$ cat src/rtl/sim_mmio_monitor.sv
`default_nettype none
// +--------------------------------------------------------------------------+
// | Module      : sim_mmio_monitor                                           |
// | Description : Simulation-control peripheral on the srv32 data-write path.|
// |               Decodes PUTC/EXIT MMIO writes (withheld from RAM), buffers |
// |               console characters per channel and streams them out        |
// |               round-robin, runs a PC-stall watchdog and a RAM range      |
// |               check, and reports one termination cause once every        |
// |               console character has left the block.                      |
// | Ports       : clk, resetb (async, active-low)                            |
// |               req_valid/addr/wdata/wstrb in; req_hit, req_stall out      |
// |               pc_valid/pc in (watchdog samples)                          |
// |               tx_valid/tx_ch/tx_data out, tx_ready in (console stream)   |
// |               done/status/exit_code/err_addr out (termination report)    |
// | Revision    : 1.0 - initial release                                      |
// +--------------------------------------------------------------------------+
module sim_mmio_monitor #(
  parameter logic [31:0] BASE_ADDR  = 32'h8000_0000,
  parameter int          NCH        = 2,
  parameter int          FIFO_DEPTH = 16,
  parameter int          TIMEOUT    = 100,
  parameter int unsigned MEM_LIMIT  = 262144
) (
  input  logic        clk,
  input  logic        resetb,
  input  logic        req_valid,
  input  logic [31:0] req_addr,
  input  logic [31:0] req_wdata,
  input  logic [3:0]  req_wstrb,
  output logic        req_hit,
  output logic        req_stall,
  input  logic        pc_valid,
  input  logic [31:0] pc,
  output logic        tx_valid,
  output logic [1:0]  tx_ch,
  output logic [7:0]  tx_data,
  input  logic        tx_ready,
  output logic        done,
  output logic [1:0]  status,
  output logic [31:0] exit_code,
  output logic [31:0] err_addr
);

  localparam int          AW          = $clog2(FIFO_DEPTH);
  localparam logic [AW:0] C_DEPTH     = FIFO_DEPTH[AW:0];
  localparam logic [AW:0] C_PTR_ONE   = {{AW{1'b0}}, 1'b1};
  localparam logic [16:0] C_TIMEOUT   = TIMEOUT[16:0];
  localparam logic [31:0] C_MEM_LIMIT = MEM_LIMIT;
  localparam logic [31:0] C_EXIT_ADDR = BASE_ADDR + 32'h2C;

  typedef enum logic [1:0] {
    ST_RUN   = 2'd0,
    ST_DRAIN = 2'd1,
    ST_DONE  = 2'd2
  } state_t;

  state_t r_state, w_state_next;

  logic                    w_run, w_accept, w_exit_hit, w_load, w_found;
  logic                    w_exit_ev, w_range_ev, w_to_ev, w_all_empty, w_set_done;
  logic [NCH-1:0]          w_putc_hit, w_push, w_full, w_nonempty, w_avail, w_take;
  logic [NCH-1:0][7:0]     w_data_sel;
  logic [3:0]              w_avail4;
  logic [1:0]              w_sel, w_idx;
  logic [7:0]              w_out_data;

  logic                    r_tx_valid;
  logic [1:0]              r_tx_ch, r_last;
  logic [7:0]              r_tx_data;
  logic                    r_done;
  logic [1:0]              r_status;
  logic [31:0]             r_exit_code, r_err_addr;

  logic [16:0]             r_wd_cnt, w_wd_inc;
  logic [31:0]             r_last_pc;
  logic                    r_pc_seen, w_pc_same;

  logic                    w_unused;
  assign w_unused = &{1'b0, req_wstrb[3:1]};

  assign w_run      = (r_state == ST_RUN);
  assign w_exit_hit = (req_addr == C_EXIT_ADDR);
  assign req_hit    = (|w_putc_hit) || w_exit_hit;
  assign req_stall  = req_valid && w_run && (|(w_putc_hit & w_full));
  assign w_accept   = req_valid && !req_stall;
  // Output stage is free when empty or being consumed this cycle.
  assign w_load     = !r_tx_valid || tx_ready;

  // ---------------------------------------------------------------------
  // Per-channel FIFOs. Occupancy counts the output stage too, so a channel
  // holds at most FIFO_DEPTH characters in total. An empty FIFO whose
  // channel wins arbitration passes the incoming character straight to the
  // output stage without being written.
  // ---------------------------------------------------------------------
  for (genvar n = 0; n < NCH; n++) begin : g_ch
    logic [AW:0] r_wr_ptr, r_rd_ptr, w_count, w_occ;
    logic [7:0]  r_mem [FIFO_DEPTH];
    logic        w_out_here, w_wr, w_pop;

    assign w_putc_hit[n] = (req_addr == (BASE_ADDR + 32'h1C + 32'(n) * 32'h40));
    assign w_count       = r_wr_ptr - r_rd_ptr;
    assign w_nonempty[n] = (w_count != '0);
    assign w_out_here    = r_tx_valid && (r_tx_ch == 2'(n));
    assign w_occ         = w_count + {{AW{1'b0}}, w_out_here};
    assign w_full[n]     = (w_occ >= C_DEPTH);
    assign w_push[n]     = w_run && w_accept && w_putc_hit[n] && req_wstrb[0];
    assign w_avail[n]    = w_nonempty[n] || w_push[n];
    assign w_take[n]     = w_load && w_found && (w_sel == 2'(n));
    assign w_pop         = w_take[n] && w_nonempty[n];
    assign w_wr          = w_push[n] && !(w_take[n] && !w_nonempty[n]);
    assign w_data_sel[n] = !w_take[n]    ? 8'h00 :
                           w_nonempty[n] ? r_mem[r_rd_ptr[AW-1:0]] : req_wdata[7:0];

    always_ff @(posedge clk or negedge resetb) begin
      if (!resetb) begin
        r_wr_ptr <= '0;
        r_rd_ptr <= '0;
      end else begin
        if (w_wr)  r_wr_ptr <= r_wr_ptr + C_PTR_ONE;
        if (w_pop) r_rd_ptr <= r_rd_ptr + C_PTR_ONE;
      end
    end

    always_ff @(posedge clk) begin
      if (w_wr) r_mem[r_wr_ptr[AW-1:0]] <= req_wdata[7:0];
    end
  end

  // Round-robin: search starts at the channel after the last grant.
  assign w_avail4 = 4'(w_avail);
  always_comb begin
    w_found = 1'b0;
    w_sel   = 2'd0;
    w_idx   = 2'd0;
    for (int i = 1; i <= NCH; i++) begin
      w_idx = 2'((int'(r_last) + i) % NCH);
      if (!w_found && w_avail4[w_idx]) begin
        w_found = 1'b1;
        w_sel   = w_idx;
      end
    end
  end

  always_comb begin
    w_out_data = 8'h00;
    for (int n = 0; n < NCH; n++) w_out_data = w_out_data | w_data_sel[n];
  end

  always_ff @(posedge clk or negedge resetb) begin
    if (!resetb) begin
      r_tx_valid <= 1'b0;
      r_tx_ch    <= 2'd0;
      r_tx_data  <= 8'h00;
      r_last     <= 2'd0;
    end else if (w_load) begin
      r_tx_valid <= w_found;
      if (w_found) begin
        r_tx_ch   <= w_sel;
        r_tx_data <= w_out_data;
        r_last    <= w_sel;
      end
    end
  end

  // Watchdog: the first sample after reset only records the PC.
  assign w_pc_same = r_pc_seen && (pc == r_last_pc);
  assign w_wd_inc  = r_wd_cnt + 17'd1;

  always_ff @(posedge clk or negedge resetb) begin
    if (!resetb) begin
      r_wd_cnt  <= '0;
      r_last_pc <= '0;
      r_pc_seen <= 1'b0;
    end else if (w_run && pc_valid) begin
      r_wd_cnt  <= w_pc_same ? w_wd_inc : 17'd0;
      r_last_pc <= pc;
      r_pc_seen <= 1'b1;
    end
  end

  assign w_exit_ev   = w_run && w_accept && w_exit_hit;
  assign w_range_ev  = w_run && w_accept && !req_hit && (req_addr >= C_MEM_LIMIT);
  assign w_to_ev     = w_run && pc_valid && w_pc_same && (w_wd_inc > C_TIMEOUT);
  assign w_all_empty = !(|w_nonempty) && !r_tx_valid;

  always_ff @(posedge clk or negedge resetb) begin
    if (!resetb) r_state <= ST_RUN;
    else         r_state <= w_state_next;
  end

  always_comb begin
    w_state_next = r_state;
    w_set_done   = 1'b0;
    case (r_state)
      ST_RUN:   if (w_exit_ev || w_range_ev || w_to_ev) w_state_next = ST_DRAIN;
      ST_DRAIN: if (w_all_empty) begin
                  w_state_next = ST_DONE;
                  w_set_done   = 1'b1;
                end
      default:  w_state_next = ST_DONE;
    endcase
  end

  // Cause registers only load while running, so the first cause sticks.
  always_ff @(posedge clk or negedge resetb) begin
    if (!resetb) begin
      r_done      <= 1'b0;
      r_status    <= 2'd0;
      r_exit_code <= '0;
      r_err_addr  <= '0;
    end else begin
      if (w_exit_ev) begin
        r_status    <= 2'd1;
        r_exit_code <= req_wdata;
      end else if (w_range_ev) begin
        r_status    <= 2'd3;
        r_err_addr  <= req_addr;
      end else if (w_to_ev) begin
        r_status    <= 2'd2;
      end
      if (w_set_done) r_done <= 1'b1;
    end
  end

  assign tx_valid  = r_tx_valid;
  assign tx_ch     = r_tx_ch;
  assign tx_data   = r_tx_data;
  assign done      = r_done;
  assign status    = r_status;
  assign exit_code = r_exit_code;
  assign err_addr  = r_err_addr;

endmodule
`default_nettype wire

$ cat config.mk
export PLATFORM = asap7
export DESIGN_NAME = sim_mmio_monitor
export DESIGN_NICKNAME = d
export VERILOG_FILES = /design/src/rtl/sim_mmio_monitor.sv
export SDC_FILE = /design/constraint.sdc
export NUM_CORES = 1
export LEC_CHECK = 0
export ABC_CLOCK_PERIOD_IN_PS = 2740
export BUFFER_PORTS_ARGS = -buffer_cell BUFx2_ASAP7_75t_R
export CAP_MARGIN = 20
export CORE_ASPECT_RATIO = 0.75
export CORE_MARGIN = 3
export CORE_UTILIZATION = 40
export CORNER = WC
export CTS_BUF_LIST = BUFx4_ASAP7_75t_R
export DETAILED_ROUTE_END_ITERATION = 6
export PLACE_DENSITY = 0.56
export SETUP_SLACK_MARGIN = 15.0
export SLEW_MARGIN = 25
export SYNTH_ARGS = -nofsm -noshare
export SYNTH_HDL_FRONTEND = slang
export SYNTH_SLANG_ARGS = --single-unit
$ cat constraint.sdc
# times in ps, capacitances in fF
create_clock -name clk -period 2740 [get_ports clk]
set_input_delay 274 -clock clk [delete_from_list [all_inputs] [get_ports clk]]
set_output_delay 274 -clock clk [all_outputs]
set_load 1 [all_outputs]
==> impl_metrics.yaml, run 1 <==
setup_path:
  cp.required_ps: 2466
  arrival_ps: 947
  critPathSlowestCell: "DFFASRHQNx1"
  cp_cell_sequence: "INVx1 > FAx1 > XNOR2x2 > XNOR2x2 > OR5x1 > AOI21x1 > XNOR2x2 > AND2x2 > OR2x2 > AND3x1 > BUFx2"
  worstSetupEndpointType: "output pin"
  crit_buf_inv: 2
  slowest_delay_ps: 155
  path_class: "reg -> out"
  crit_family: "simple AND/OR/NAND/NOR gates"
  path_max_fanout: 13
  crit_top_cell: "XNOR2x2"
  startpoint_type: "flop"
sta:
  maxSlewViolCount: 0
  worst_pin_slew_ps: 231
  period_share: 0.445
  finalSetupViolCount: 0
  final-hold-violation-count: 0
  period_needed_ps: 1221
  fmax_ghz: 0.819
  max_slew_margin: 0.279
  rsz0062_at_grt: "no"
  finClkSkew_ps: 11.8
  setup_tns_ps: 0
synthesis:
  avgSynthCellArea_sq_um: 0.133
  yosysUniqueCellTypes: 41
  async_flop_share: 0.368
  synth_area_leaders: "DFFHQNx1 25%, DFFASRHQNx1 19%, NAND2x1 13%"
  yosys_most_used_dff: "DFFHQNx1"
  syn-cell-area_sq_um: 298
  synth_warnings: 1
  syn-instance-count: 2250
  synth_area_leader_cell: "DFFHQNx1"
  ys_seq_area_frac: 0.440
  synth_top_area_frac: 0.250
  ys_ff_latch: 405
route:
  route.m3.wl_mm: 3.02
  finalWirelength_mm: 6.87
  m4_length_um: 579
  viasPerCell: 7.30
  postRouteAntennaNets: 0
  initialDrtViolationCount: 461
  wl_m2_mm: 2.95
  via_count: 20700
  wire_per_inst_um: 2.43
  drt_drc_violations_left: 0
  first_pass_iters: 6
clock_tree:
  numCtsBuffers: 75
  postCtsSetupBuffers: 0
  cts_tree: "done"
  cts.sinks: 405
  ctsResizeCount: 0
  root_buffer: "BUFx4"
  clk_pin_slew_worst_paths_ps: 27
  clk_latency_ps: 157
  htreeDepth: 3
  postCtsHoldBufs: 0
  max-clock-path-buffers: 3
grt:
  grt_start_max_net_pins: 88
  grt_usage: 0.0710
  grt_first_pass_wirelength_mm: 10.2
  gr-total-overflow: 0
  grt_pass1_vias: 18000
power:
  vdd_drop_max_v: 0.000390
  leakage_nw: 3960
  p_per_area_nw_per_um2: 1300
  totalPowerFinal_uw: 436
floorplan:
  dieWidth_um: 37.5
  die_area_sq_um: 1110
  initial_core_util: 0.408
  num_io_pins: 185
  coreArea_sq_um: 731
  rows: 86
  die-height_um: 29.7
placement:
  dp.cells: 2643
  place_hpwl_mm: 4.64
  routabilityCongestion: 0.564
  portBuffers: 180
cells_and_area:
  final_layout_size_suffix_gt1_frac: 0.377
  fin_cells: 2833
  regArea_sq_um: 131
  fin_nets: 2665
  fillers: 3650
  multi_input_area_sq_um: 141
  syn2layout_area_growth_pct: 12.0
  diodes: 0
job:
  drv_cap: 0
hold_path:
  hold_path_class: "reg -> reg"
run_status:
  status: "complete, no violations"
[layout make-up]
type                            count  area share
Clock buffer                      118      0.0361
Clock inverter                     18     0.00327
Inverter                          234      0.0308
Multi-Input combinational cell   1424       0.423
Sequential cell                   405       0.393
Tap cell                          216      0.0189
Tie cell                          150      0.0196
Timing Repair Buffer              268      0.0760
[metrics by stage]
stage / hold WS (ps) / instance area (sq um) / util / worst slack, ps
3_5_place_dp: 79.2 / 312 / 0.427 / 1609
4_1_cts: 79.3 / 326 / 0.445 / 1517
2_1_floorplan: 76.1 / 305 / - / 1807
5_1_grt: 84.2 / 334 / 0.457 / 1482
3_3_place_gp: 79.5 / 310 / 0.424 / 1611
6_report: 79.1 / 334 / 0.457 / 1519
[logic make-up after synthesis]
family	synth area share
AO/OA/AOI/OAI	0.222
XOR/XNOR	0.0269
adder cells (fa/ha/maj)	0.00313
buffers and inverters	0.0867
flip-flops	0.440
other	0.000293
AND/OR/NAND/NOR	0.221
[worst paths after layout]
kind / from / to / slack [ps] / cells after the start
max reg2reg: g_ch[1].r_rd_ptr[1] / g_ch[1].r_mem[0][0] / 1595 / 16
min reg2reg: r_pc_seen / r_pc_seen / 79 / 1
max in group asynchronous: resetb / err_addr[19] / 2379 / 3
min in group asynchronous: resetb / exit_code[14] / 139 / 1
max: g_ch[1].r_rd_ptr[1] / req_stall / 1519 / 11
min: r_pc_seen / r_pc_seen / 79 / 1
[layer usage]
layer	global-route usage	part of all wire	up-vias
M1	-	-	7919
M2	0.177	0.43	11500
M3	0.128	0.44	995
M4	0.0203	0.084	242
M5	0.0230	0.046	2
M6	0	0.00029	0
M7	0	0	-
[report_power, final]
part	leakage, nW	internal (mW)	switching (mW)
logic	2530	0.0853	0.0776
registers	1230	0.147	0.00936
clock network	209	0.0610	0.0518
total	3960	0.293	0.139
[worst reg2reg max path, stage delays in order (launching register included)]
cell and delay, ps:
DFFASRHQNx1 155, INVx1 137, FAx1 85, XNOR2x2 60, XNOR2x2 56, OR5x1 82, AO21x1 39, AND4x1 27
OR4x1 74, OR5x1 92, BUFx4f 49, BUFx3 43, OR3x1 72, BUFx3 53, BUFx4f 42, NAND2x1 20
OA21x2 34
[flip-flops by register name, summed over array words and instances (netlist names), 8 cells and up]
signal,count
r_wd_cnt,17
g_ch.r_wr_ptr,10
tx_data,8
g_ch.r_rd_ptr,10
r_last_pc,32
g_ch.r_mem,256
err_addr,32
exit_code,32
[synthesized netlist by cell type (2+ instances only)]
| cell type | n |
|---|---|
| NAND2x1 | 447 |
| OA21x2 | 327 |
| DFFHQNx1 | 256 |
| INVx1 | 232 |
| DFFASRHQNx1 | 149 |
| OA211x2 | 128 |
| BUFx2 | 123 |
| AO21x1 | 114 |
| OR3x1 | 86 |
| NOR2x1 | 49 |
| BUFx3 | 43 |
| AND2x2 | 41 |
| XNOR2x2 | 41 |
| AND3x1 | 38 |
| OR4x1 | 28 |
| OAI21x1 | 25 |
| OR2x2 | 19 |
| BUFx6f | 17 |
| AND4x1 | 14 |
| OR5x1 | 14 |
| AO221x1 | 10 |
| XOR2x2 | 9 |
| AOI21x1 | 5 |
| MAJx2 | 4 |
| OA222x2 | 4 |
| OAI22x1 | 3 |
| AND5x1 | 2 |
| AO211x2 | 2 |
| AO222x2 | 2 |
| AO22x1 | 2 |
| AO32x1 | 2 |
| FAx1 | 2 |
| INVx2 | 2 |
| NOR3x1 | 2 |
| OA22x2 | 2 |
[placed cells by master (no fill, tap or decap), drive strengths merged, types with 3 or more instances in the layout]
cell type	instances
NAND2	447
BUF	386
OA21	327
DFFHQN	256
INV	252
DFFASRHQN	149
TIEHI	149
OA211	128
AO21	114
OR3	86
NOR2	49
AND2	41
XNOR2	41
AND3	38
OR4	28
OAI21	25
OR2	19
OR5	14
AND4	14
AO221	10
XOR2	9
AOI21	5
MAJ	4
OA222	4
OAI22	3
No activity file was read; power rests on OpenSTA's default activity.
==> run 2: changes to the inputs <==
ABC_CLOCK_PERIOD_IN_PS = 1180   (was 2740)
clock period = 1180 ps   (was 2740 ps; I/O delays follow)
==> run 2 against run 1 <==
Effect of this change: utilization grew 0.98 points; critical path depth grew 3; critical path type is now reg -> reg; critical endpoint is now g_ch[1].r_mem[15][4]; global-route usage grew 0.13 points.
==> impl_metrics.yaml, run 2 (synthesis gave the netlist of run 1 again) <==
sta:
  max_slew_margin: 0.277
  final-hold-violation-count: 0
  fmax_ghz: 0.936
  finalSetupViolCount: 0
  period_share: 0.905
  worst_pin_slew_ps: 231
  finClkSkew_ps: 14.8
  period_needed_ps: 1068
  setup_tns_ps: 0
  maxSlewViolCount: 0
  rsz0062_at_grt: "no"
grt:
  grt_pass1_vias: 18300
  grt_usage: 0.0723
  grt.m4_usage: 0.0197
  use_m3: 0.132
  gr-total-overflow: 0
  grt_first_pass_wirelength_mm: 10.4
  use_m2: 0.181
  grt_start_max_net_pins: 101
  gr-max-usage-layer: "M2"
setup_path:
  arrival_ps: 1201
  worstSetupEndpointType: "flop"
  critPathSlowestCell: "OR5x1"
  cp_cell_sequence: "INVx1 > FAx1 > XNOR2x2 > XNOR2x2 > OR5x1 > AO21x1 > AND4x1 > OR4x1 > OR5x1 > OR4x1 > BUFx4f > BUFx3 > NAND2x1 > OA21x2"
  cp.required_ps: 1313
  path_class: "reg -> reg"
  r2r-start: "g_ch[1].r_rd_ptr[1]"
  worstSetupStartpoint: "g_ch[1].r_rd_ptr[1]"
  slowest_delay_ps: 150
  startpoint_type: "flop"
  path_max_fanout: 20
clock_tree:
  cts_tree: "done"
  htreeDepth: 3
  cts.sinks: 405
  root_buffer: "BUFx4"
  postCtsHoldBufs: 57
  clk_pin_slew_worst_paths_ps: 28
  numCtsBuffers: 75
  clk_latency_ps: 159
  ctsResizeCount: 0
  postCtsSetupBuffers: 0
  max-clock-path-buffers: 3
route:
  via_count: 21200
  drt_drc_violations_left: 0
  wl_m2_mm: 3.03
  viasPerCell: 7.24
  initialDrtViolationCount: 397
  route.m3.wl_mm: 3.12
  wire_per_inst_um: 2.40
  finalWirelength_mm: 7.04
  first_pass_iters: 4
  postRouteAntennaNets: 0
  m4_length_um: 588
power:
  leakage_nw: 4060
  totalPowerFinal_uw: 996
  p_per_area_nw_per_um2: 2920
  vdd_drop_max_v: 0.00108
placement:
  routabilityCongestion: 0.559
  place_hpwl_mm: 4.67
  portBuffers: 180
  dp.cells: 2643
floorplan:
  coreArea_sq_um: 731
  die_area_sq_um: 1110
  initial_core_util: 0.408
  num_io_pins: 185
  die-height_um: 29.7
  rows: 86
  dieWidth_um: 37.5
cells_and_area:
  fin_nets: 2774
  diodes: 0
  final_layout_size_suffix_gt1_frac: 0.401
  final_cell_mix: "447 x NAND2x1, 327 x OA21x2, 298 x BUFx2"
  fin_cells: 2936
  syn2layout_area_growth_pct: 14.4
  largest_reg_flops: 256
  fillers: 3794
  final_common_cell: "NAND2x1"
run_status:
  status: "complete, no violations"
job:
  drv_cap: 0
hold_path:
  hold_path_class: "in -> reg"
  hold_start: "pc[27]"
==> run 2: cell types whose count changed in the layout (fill, tap and decap cells not counted), moves of 2 or more <==
cell / delta
BUFx6f: +3
BUFx2: +108
BUFx4f: -5
BUFx4: -5
BUFx3: +7
BUFx5: -2
==> run 2: layout make-up <==
cell class / count / area [sq um] / share of cell area
multi-input combinational: 1424 / 141 / 0.414
sequential: 405 / 131 / 0.384
timing repair buffer: 377 / 33.2 / 0.0972
clock buffer: 113 / 11.5 / 0.0338
inverter: 234 / 10.3 / 0.0302
tie: 150 / 6.56 / 0.0192
tap: 216 / 6.30 / 0.0185
clock inverter: 17 / 1.01 / 0.00295
==> run 2: critical path: cells and delay by family (launching register included) <==
kind                       cells  cell delay [ps]
xor gates and xnor gates       2              115
DFF                            1               96
buffers and inverters          3              198
AOI/OAI and AO/OA              2               72
and+or+nand+nor                6              467
adders and majority gates      1               84
==> run 2: where the power goes <==
| group | total (mW) | leakage, nW | switching (mW) | internal [mW] |
|---|---|---|---|---|
| combinational | 0.378 | 2630 | 0.181 | 0.195 |
| clock | 0.255 | 199 | 0.119 | 0.135 |
| sequential | 0.364 | 1230 | 0.0225 | 0.340 |
| total | 0.996 | 4060 | 0.322 | 0.670 |
==> run 2: through the flow <==
| stage | setup WS, ps | utilization | cell area [sq um] | hold WS [ps] |
|---|---|---|---|---|
| detailed placement | 137 | 0.427 | 312 | 79.0 |
| finish | 112 | 0.467 | 341 | 19.4 |
| global route | 87.8 | 0.467 | 341 | 0.208 |
| CTS | 127 | 0.450 | 329 | 1.64 |
| global placement | 153 | 0.425 | 311 | 79.1 |
| floorplan | 283 | - | 305 | 76.1 |
==> run 2: path summary, 6_finish.rpt <==
check,to,slack [ps],cells after the start
max,g_ch[1].r_mem[15][4],112,14
min,r_last_pc[27],19,3
max reg2reg,g_ch[1].r_mem[15][4],112,14
min reg2reg,r_pc_seen,79,1
max in group asynchronous,err_addr[30],909,9
min in group asynchronous,exit_code[3],37,5
==> run 2: layer usage <==
metal	share of wire	vias up
M1	-	8131
M2	0.43	11800
M3	0.44	1046
M4	0.083	270
M5	0.043	0
M6	0	0
M7	0	-
